==> src/rtl/uart_pkg.sv <==
// ============================================================================
// uart_pkg : shared constants, FSM state encoding and parity helper for uart_tx
// Build option: UART_TX_PARITY_EN inserts an even-parity bit after D7.
// Revision : 1.0
// ============================================================================
`default_nettype none

package uart_pkg;

  localparam int DATA_BITS = 8;
  localparam int IDX_BITS  = $clog2(DATA_BITS);
  localparam logic [IDX_BITS-1:0] LAST_BIT = IDX_BITS'(DATA_BITS - 1);

  typedef enum logic [2:0] {
    ST_IDLE   = 3'd0,
    ST_START  = 3'd1,
    ST_DATA   = 3'd2,
    ST_PARITY = 3'd3,
    ST_STOP   = 3'd4
  } tx_state_t;

  function automatic logic even_parity(input logic [DATA_BITS-1:0] d);
    return ^d;
  endfunction

endpackage

`default_nettype wire

==> src/rtl/uart_tx_fifo.sv <==
// ============================================================================
// uart_tx_fifo : synchronous byte FIFO, 2**ADDR_BITS deep, with occupancy count
// Revision : 1.0
// ============================================================================
`default_nettype none

module uart_tx_fifo #(
  parameter int ADDR_BITS = 3
) (
  input  logic                 clk,
  input  logic                 reset,
  input  logic                 push,
  input  logic [7:0]           din,
  input  logic                 pop,
  output logic [7:0]           dout,
  output logic [ADDR_BITS:0]   count,
  output logic                 full,
  output logic                 empty
);

  localparam int DEPTH = 2 ** ADDR_BITS;
  localparam logic [ADDR_BITS-1:0] PTR_ONE = 1;
  localparam logic [ADDR_BITS:0]   CNT_ONE = 1;

  logic [7:0]           r_mem [DEPTH];
  logic [ADDR_BITS-1:0] r_wr_ptr;
  logic [ADDR_BITS-1:0] r_rd_ptr;
  logic [ADDR_BITS:0]   r_count;
  logic                 w_do_push;
  logic                 w_do_pop;

  assign full      = (r_count == (ADDR_BITS+1)'(DEPTH));
  assign empty     = (r_count == '0);
  assign w_do_push = push && !full;
  assign w_do_pop  = pop && !empty;
  assign count     = r_count;
  assign dout      = r_mem[r_rd_ptr];

  always_ff @(posedge clk or posedge reset) begin
    if (reset) begin
      r_wr_ptr <= '0;
      r_rd_ptr <= '0;
      r_count  <= '0;
    end else begin
      if (w_do_push) r_wr_ptr <= r_wr_ptr + PTR_ONE;
      if (w_do_pop)  r_rd_ptr <= r_rd_ptr + PTR_ONE;
      case ({w_do_push, w_do_pop})
        2'b10:   r_count <= r_count + CNT_ONE;
        2'b01:   r_count <= r_count - CNT_ONE;
        default: r_count <= r_count;
      endcase
    end
  end

  // Storage needs no reset: pointers and count define what is valid.
  always_ff @(posedge clk) begin
    if (w_do_push) r_mem[r_wr_ptr] <= din;
  end

endmodule

`default_nettype wire

==> src/rtl/uart_tx.sv <==
// ============================================================================
// uart_tx : buffered 8-bit LSB-first UART transmitter, one stop bit
// Build option: UART_TX_PARITY_EN adds an even-parity bit (11-bit frame).
// Revision : 1.0
// ============================================================================
`default_nettype none

module uart_tx
  import uart_pkg::*;
#(
  parameter int CLK_FREQ  = 50_000_000,
  parameter int BAUD_RATE = 115200,
  parameter int ADDR_BITS = 3
) (
  input  logic                 clk,
  input  logic                 reset,
  input  logic [7:0]           tx_data,
  input  logic                 tx_valid,
  output logic                 tx_ready,
  output logic                 uart_txd,
  output logic                 busy,
  output logic [ADDR_BITS:0]   fifo_count
);

  localparam int CLKS_PER_BIT = CLK_FREQ / BAUD_RATE;
  localparam int TIMER_BITS   = (CLKS_PER_BIT > 1) ? $clog2(CLKS_PER_BIT) : 1;
  localparam logic [TIMER_BITS-1:0] TIMER_MAX = TIMER_BITS'(CLKS_PER_BIT - 1);
  localparam logic [TIMER_BITS-1:0] TIMER_ONE = 1;
  localparam logic [IDX_BITS-1:0]   IDX_ONE   = 1;

  tx_state_t             r_state;
  tx_state_t             w_next_state;
  logic [TIMER_BITS-1:0] r_timer;
  logic [IDX_BITS-1:0]   r_bit_idx;
  logic [DATA_BITS-1:0]  r_shift;
  logic                  r_txd;
  logic                  w_txd;
  logic                  w_pop;
  logic                  w_tick;
  logic [7:0]            w_fifo_dout;
  logic                  w_fifo_full;
  logic                  w_fifo_empty;
`ifdef UART_TX_PARITY_EN
  logic                  r_parity;
`endif

  uart_tx_fifo #(
    .ADDR_BITS (ADDR_BITS)
  ) u_fifo (
    .clk   (clk),
    .reset (reset),
    .push  (tx_valid),
    .din   (tx_data),
    .pop   (w_pop),
    .dout  (w_fifo_dout),
    .count (fifo_count),
    .full  (w_fifo_full),
    .empty (w_fifo_empty)
  );

  assign w_tick   = (r_timer == TIMER_MAX);
  assign tx_ready = !w_fifo_full;
  assign busy     = (r_state != ST_IDLE) || !w_fifo_empty;
  assign uart_txd = r_txd;

  always_ff @(posedge clk or posedge reset) begin
    if (reset) r_state <= ST_IDLE;
    else       r_state <= w_next_state;
  end

  always_comb begin
    w_next_state = r_state;
    case (r_state)
      ST_IDLE:  if (!w_fifo_empty) w_next_state = ST_START;
      ST_START: if (w_tick) w_next_state = ST_DATA;
      ST_DATA: begin
        if (w_tick && (r_bit_idx == LAST_BIT)) begin
`ifdef UART_TX_PARITY_EN
          w_next_state = ST_PARITY;
`else
          w_next_state = ST_STOP;
`endif
        end
      end
`ifdef UART_TX_PARITY_EN
      ST_PARITY: if (w_tick) w_next_state = ST_STOP;
`endif
      ST_STOP:  if (w_tick) w_next_state = w_fifo_empty ? ST_IDLE : ST_START;
      default:  w_next_state = ST_IDLE;
    endcase
  end

  // A pop coincides with entering START, from IDLE or straight out of STOP.
  always_comb begin
    w_pop = 1'b0;
    w_txd = 1'b1;
    case (r_state)
      ST_IDLE:   w_pop = !w_fifo_empty;
      ST_START:  w_txd = 1'b0;
      ST_DATA:   w_txd = r_shift[0];
`ifdef UART_TX_PARITY_EN
      ST_PARITY: w_txd = r_parity;
`endif
      ST_STOP:   w_pop = w_tick && !w_fifo_empty;
      default:   w_txd = 1'b1;
    endcase
  end

  always_ff @(posedge clk or posedge reset) begin
    if (reset) begin
      r_timer   <= '0;
      r_bit_idx <= '0;
      r_shift   <= '0;
`ifdef UART_TX_PARITY_EN
      r_parity  <= 1'b0;
`endif
    end else if (w_pop) begin
      r_timer   <= '0;
      r_bit_idx <= '0;
      r_shift   <= w_fifo_dout;
`ifdef UART_TX_PARITY_EN
      r_parity  <= even_parity(w_fifo_dout);
`endif
    end else if (r_state != ST_IDLE) begin
      if (w_tick) begin
        r_timer <= '0;
        if (r_state == ST_DATA) begin
          r_shift   <= r_shift >> 1;
          r_bit_idx <= r_bit_idx + IDX_ONE;
        end
      end else begin
        r_timer <= r_timer + TIMER_ONE;
      end
    end
  end

  // Registered line output keeps the pin glitch-free; reset forces idle high at once.
  always_ff @(posedge clk or posedge reset) begin
    if (reset) r_txd <= 1'b1;
    else       r_txd <= w_txd;
  end

endmodule

`default_nettype wire
==> config.mk <==
export PLATFORM = asap7
export DESIGN_NAME = uart_tx
export DESIGN_NICKNAME = d
export VERILOG_FILES = /design/src/rtl/uart_pkg.sv /design/src/rtl/uart_tx_fifo.sv /design/src/rtl/uart_tx.sv
export SDC_FILE = /design/constraint.sdc
export NUM_CORES = 1
export LEC_CHECK = 0
export BUFFER_PORTS_ARGS = -buffer_cell BUFx2_ASAP7_75t_R
export CAP_MARGIN = 20
export CELL_PAD_IN_SITES_DETAIL_PLACEMENT = 0
export CELL_PAD_IN_SITES_GLOBAL_PLACEMENT = 1
export CORE_MARGIN = 0.75
export CORE_UTILIZATION = 52
export CORNER = TC
export CTS_BUF_LIST = BUFx4_ASAP7_75t_R BUFx8_ASAP7_75t_R
export DETAILED_ROUTE_END_ITERATION = 7
export PLACE_DENSITY_LB_ADDON = 0.1
export SLEW_MARGIN = 20
export SYNTH_ARGS = -nofsm -noshare
export SYNTH_HDL_FRONTEND = slang
export SYNTH_SLANG_ARGS = --single-unit
==> constraint.sdc <==
# times in ps, capacitances in fF
create_clock -name clk -period 400 [get_ports clk]
set_clock_uncertainty 5 [all_clocks]
set_input_delay 0 -clock clk [delete_from_list [all_inputs] [get_ports clk]]
set_output_delay 0 -clock clk [all_outputs]
set_load 0.5 [all_outputs]
== Yosys cells after proc, flatten, opt, wreduce, memory -nomap -nowiden ==
Memories as Yosys holds them, arrays and structs flattened.
Cells that the tools add are included.
Storage, ports and cells
  bits in registers: 34
  memory bits (writable): 64
  input bits: 11
  output and inout port bits: 7
  word-level logic and storage cells: 65
  memories kept: 1
Cells by class
  add/sub/neg operators: 6
  equal/unequal tests: 12
  multiplexer cells: 22
  reductions and logical operators: 16
Memories
  u_fifo.r_mem: words 8, width 8, rd ports 1, clocked after Yosys merged registers in 0, wr ports 1, RTL line uart_tx_fifo.sv:25  | logic [7:0] r_mem [DEPTH];
Operators with widths (count)
  8-bit 2-to-1 mux: 4
  9-bit 2-to-1 mux: 3
  3-bit 2-to-1 mux: 8
  3-bit case mux with 4 select lines: 1
  3-bit by 1-bit adder with 3-bit output, second input constant: 3
  9-bit by 1-bit adder with 9-bit output, second input constant: 1
  9-bit == test, second input constant: 1
  2-bit inequality test, second input constant: 4
  4-bit case mux with 2 select lines: 1
  2-bit nonzero test: 4
  3-bit == test, second input constant: 2
  4-bit by 1-bit adder with 4-bit output, second input constant: 1
  4-bit == test, second input constant: 1
  1-bit logical AND: 4
  4-bit logical NOT: 1
  1-bit case mux with 2 select lines: 2
  4-bit AND reduction: 1
  4-bit by 1-bit subtractor with 4-bit output, second input constant: 1
  3-bit by 1-bit == test with 1-bit output, second input constant: 1
  3-bit by 2-bit == test with 1-bit output, second input constant: 1
  3-bit logical NOT: 1
  1-bit 2-to-1 mux: 3
  3-bit AND reduction: 1
  3-bit nonzero test: 1
  other kinds (4): 5

== Logic depth before layout (Yosys ltp) ==
  depth in word-level cells: 7
  mapped depth: 10
  mapped depth without buffers: 9

== Modules after synthesis ==
Synthesis repeated with hierarchy kept, for this count alone.
Unflattened totals
  cells, all modules: 566
  area total of the unflattened synthesis: 73.396 sq um
Modules (own cells, without submodules)
  uart_tx_fifo: instances 1, cells each 438, area each 54.748 sq um, seq. area each 22.453 sq um
  uart_tx: instances 1, cells each 128, area each 18.648 sq um, seq. area each 9.098 sq um

== Worst setup path after synthesis ==
Ideal clock, no wire load.
  path kind: flip-flop to flip-flop
  from: reg u_fifo.r_count[1] (netlist: u_fifo.count[1])
  to: reg u_fifo.r_count[2] (netlist: u_fifo.count[2])
  library setup time: 18.9 ps
  data arrival time: 312.0 ps
  data required time: 376.1 ps
  slack: 64.1 ps
  cell stages (with the launch flop): 10
  path buffers: 0
  period minus slack after synthesis: 335.9 ps
  cell sequence: DFFASRHQNx1 -> AND4x2 -> OR4x1 -> OAI21x1 -> NAND2x1 -> INVx1 -> FAx1 -> AND3x1 -> AO21x1 -> XNOR2x2
On the way
  cells in the longest elaborated chain, start to end: 7
  elaborated cells between the ends (all ways): 14
Ends and longest elaborated chain
  from (decl): RTL line uart_tx_fifo.sv:28  | logic [ADDR_BITS:0] r_count;
  from (signal assigned): RTL line uart_tx_fifo.sv:48  | 2'b10: r_count <= r_count + CNT_ONE;
  from (signal assigned): RTL line uart_tx_fifo.sv:49  | 2'b01: r_count <= r_count - CNT_ONE;
  from (signal assigned): RTL line uart_tx_fifo.sv:50  | default: r_count <= r_count;
  4-bit logical NOT: RTL line uart_tx_fifo.sv:33  | assign empty = (r_count == '0);
  1-bit logical NOT: RTL line uart_tx_fifo.sv:35, uart_tx.sv:98, uart_tx.sv:104
  1-bit logical AND: RTL line uart_tx.sv:104  | ST_STOP: w_pop = w_tick && !w_fifo_empty;
  1-bit case mux with 2 select lines: RTL line uart_tx.sv:97  | case (r_state)
  1-bit logical AND: RTL line uart_tx_fifo.sv:35  | assign w_do_pop = pop && !empty;
  2-bit by 1-bit == test with 1-bit output / 2-bit == test (equally long branches): RTL line uart_tx_fifo.sv:47  | case ({w_do_push, w_do_pop})
  4-bit case mux with 2 select lines / 2-bit nonzero test (equally long branches)
Several ways; a longest one is shown, not always the timed one.
A chain may end at the register's enable or synchronous reset.

== Final worst setup path ==
  from: reg u_fifo.r_count[2] (netlist: u_fifo.count[2])
  to: reg u_fifo.r_count[2] (netlist: u_fifo.count[2])
Same word-level chain as after synthesis.

==> summary.md <==
| Metric | Value |
|---|---|
| Internal | around 730 uW |
| CP max FO | 6 |
| Vias in the first global route | 4,187 |
| Part of the Yosys area used for sequential elements | 45.11% |
| Largest net degree at the start of global routing | 51 |
| Switching power | around 320 uW |
| Antenna-violating nets left | 0 |
| Tmin final | 338.9 ps |
| GRT overflow | 0 |
| Die area | approximately 170 sq um |
| Hold crit path type | input pin to async pin |
| VDD IR max | 0.005178 V |
| Share of the synthesized area in the top cell type | roughly a quarter |
| Syn Inst Count | 511 |
| Final estimated routing congestion in global placement | between 0.5 and 0.6 |
| Placement Cell Area | between 70 and 80 sq um |
| H-tree depth | 3 |
| CTS tree | built |
| Async SR Flop Fraction | 34.69% |
| Most common cell after layout, fill and taps aside | AO21x1 |
| Total global-route track usage | about a tenth |
| Crit Path Category | flip-flop to flip-flop |
| Top post-synthesis cells by area | DFFHQNx1, DFFASRHQNx1, AO21x1 |
| Slew Limit Fails | 0 |
| M4 WL post-DR | approximately 69 microns |
| Clock slew at reported path FFs | 27 ps |
| DRT iter0 DRCs | 79 |
| Worst Path Arrival | approximately 390 ps |
| Total core area | 131.0 sq um |
| Clock tree buffer depth | 2 |
| Gate power share | between 30% and 40% |
| Max-cap violations | 0 |
| Die H | roughly 13 microns |
| # rows | 42 |
| Final setup vio count | 0 |
| First-pass GRT wire length | 1988 microns |
| DRT M2 WL | approximately 520 microns |
| # resized after CTS | 0 |
| CP Capture Type | flip-flop |
| Die X | between 10 and 15 microns |
| # nets final | 600 |
| DR pass1 iterations | 3 |
| Synth Register Bits | between 90 and 100 |
| Avg Cell Area, Syn | 0.1369 sq um |
| Clk root buf | BUFx4 |
| Unrepaired setup endpoints after global routing | false |
| Power per cell area | between 10,000 and 15,000 mW/mm^2 |
| Cell Area, Synth | between 60 and 70 sq um |
| Yosys warning count | 1 |
| WL/cell | roughly 1.8 microns |
| Post-CTS setup buffers | 0 |
| Worst-Skew Late Latency | between 60 and 70 ps |
| Crit share post-route | a little over four fifths |
| Starting density of the core | between 50% and 60% |
| Status | finished clean |
| CTS Buf Count | 9 |
| Area grow syn2layout | 9.819% |
| Leakage | roughly 0.063 uW |
| Commonest non-fill, non-tap cells in the layout | AO21x1, DFFHQNx1, NOR2x1 |
| Sw frac | between 30% and 40% |
| Worst-Margin Slew | between 150 and 200 ps |
| Clock share of power | roughly 14% |
| Fmax | about 3000 MHz |
| HPWL after DPL | 816.3 microns |
| ANT cells | 0 |
| Top Ports | 18 |
| Residual DRC | 0 |
| WL M3 | between 500 and 600 microns |
| Vias | about 4.5k |
| Fin Hold WS | around 0.48 ps |
| Relative slew slack | between 40% and 50% |
| Port-buffer cells | 17 |
| Req. time, crit path | approximately 450 ps |
| Cts hold-fix bufs | 36 |
| Final count of hold timing violations | 0 |
| Critical Path Start Type | flip-flop |
| Sink Count | 98 |
| Setup TNS | 0 ps |
| Total chip power | between 1000 and 1500 uW |
| Via density | ~6.7 |
| WL final | ~1200 microns |
| Synth area leader | DFFHQNx1 |
| Sequential share of power | between 50% and 60% |
| Finished Cell Area | 76.81 sq um |
| Share of layout cells above drive strength 1 | 29.90% |
| Main synth FF type | DFFHQNx1 |
| Unique masters post-synth | 37 |
stage by stage:
step	setup WS, ps	utilization [%]	instances
after floorplan	64.07	-	544
after global placement	70.43	55.50	625
after detailed placement	63.33	55.50	625
after CTS	61.49	58.61	676
after global routing	48.59	58.61	676
final	61.07	58.61	676
layout make-up:
class,instances,area [sq um]
Clock buffer,11,1.196
Clock inverter,4,0.2624
Fill cell,741,54.24
Inverter,44,1.925
Multi-Input combinational cell,337,33.05
Sequential cell,98,31.55
Tap cell,84,2.449
Tie cell,34,1.487
Timing Repair Buffer,64,4.884
path summary, 6_finish.rpt:
path | slack [ps] | depth (start not counted) | endpoint | start
max | 61 | 9 | u_fifo.count[2] | u_fifo.count[2]
min | 0.5 | 4 | r_timer[8] | reset
max reg2reg | 61 | 9 | u_fifo.count[2] | u_fifo.count[2]
min reg2reg | 51 | 1 | r_shift[0] | r_shift[0]
max in group asynchronous | 293 | 5 | u_fifo.r_wr_ptr[0] | reset
min in group clk | 7 | 5 | u_fifo.r_wr_ptr[0] | tx_valid
synthesized netlist by cell type, types with 8 or more instances:
cell and number:
AO21x1 82, DFFHQNx1 64, NOR2x1 60, INVx1 44
DFFASRHQNx1 34, NAND2x1 33, OA21x2 31, AND2x2 23
OA211x2 20, OR3x1 16, AND3x1 13, BUFx2 11
BUFx6f 11, OAI21x1 10, BUFx3 8, XNOR2x2 8
kinds of logic after synthesis:
group / after synthesis / synth area share [%]
simple gates: 169 / 21.97
compound gates: 155 / 22.22
flops: 98 / 45.11
buf+inv: 75 / 7.567
xor+xnor: 12 / 2.773
fa+ha+maj: 1 / 0.2918
other cells: 1 / 0.06254
power by group through the flow:
stage	Sequential [uW]	Combinational [uW]	Clock, uW
after floorplan	550	321	0
after global placement	557	334	0
after detailed placement	558	337	0
after CTS	546	358	152
after global routing	553	377	162
final	546	357	150
routing by layer:
layer | vias up | part of all wire [%] | global-route usage [%]
M5 | 0 | 1.7 | 2.786
M2 | 2507 | 43 | 22.33
M6 | 0 | 0 | 0
M7 | - | 0 | 0
M1 | 1819 | - | -
M3 | 164 | 49 | 18.63
M4 | 20 | 5.7 | 1.858
critical path, cell delays in order, from the launching register on:
cell and delay (ps):
DFFASRHQNx1 81, AND4x2 56, OR2x2 31, OAI21x1 15, NAND2x1 15, INVx1 16, FAx1 30, AND3x1 32
AO21x1 18, XNOR2x2 24
sequential cells by signal, summed over array words and instances, names as in the netlist:
signal,cells
r_bit_idx,3
u_fifo.r_wr_ptr,3
r_shift,8
u_fifo.r_mem,64
u_fifo.r_rd_ptr,3
r_timer,9
r_state,3
uart_txd,1
u_fifo.count,4
Power figures use the tool's default switching activity.
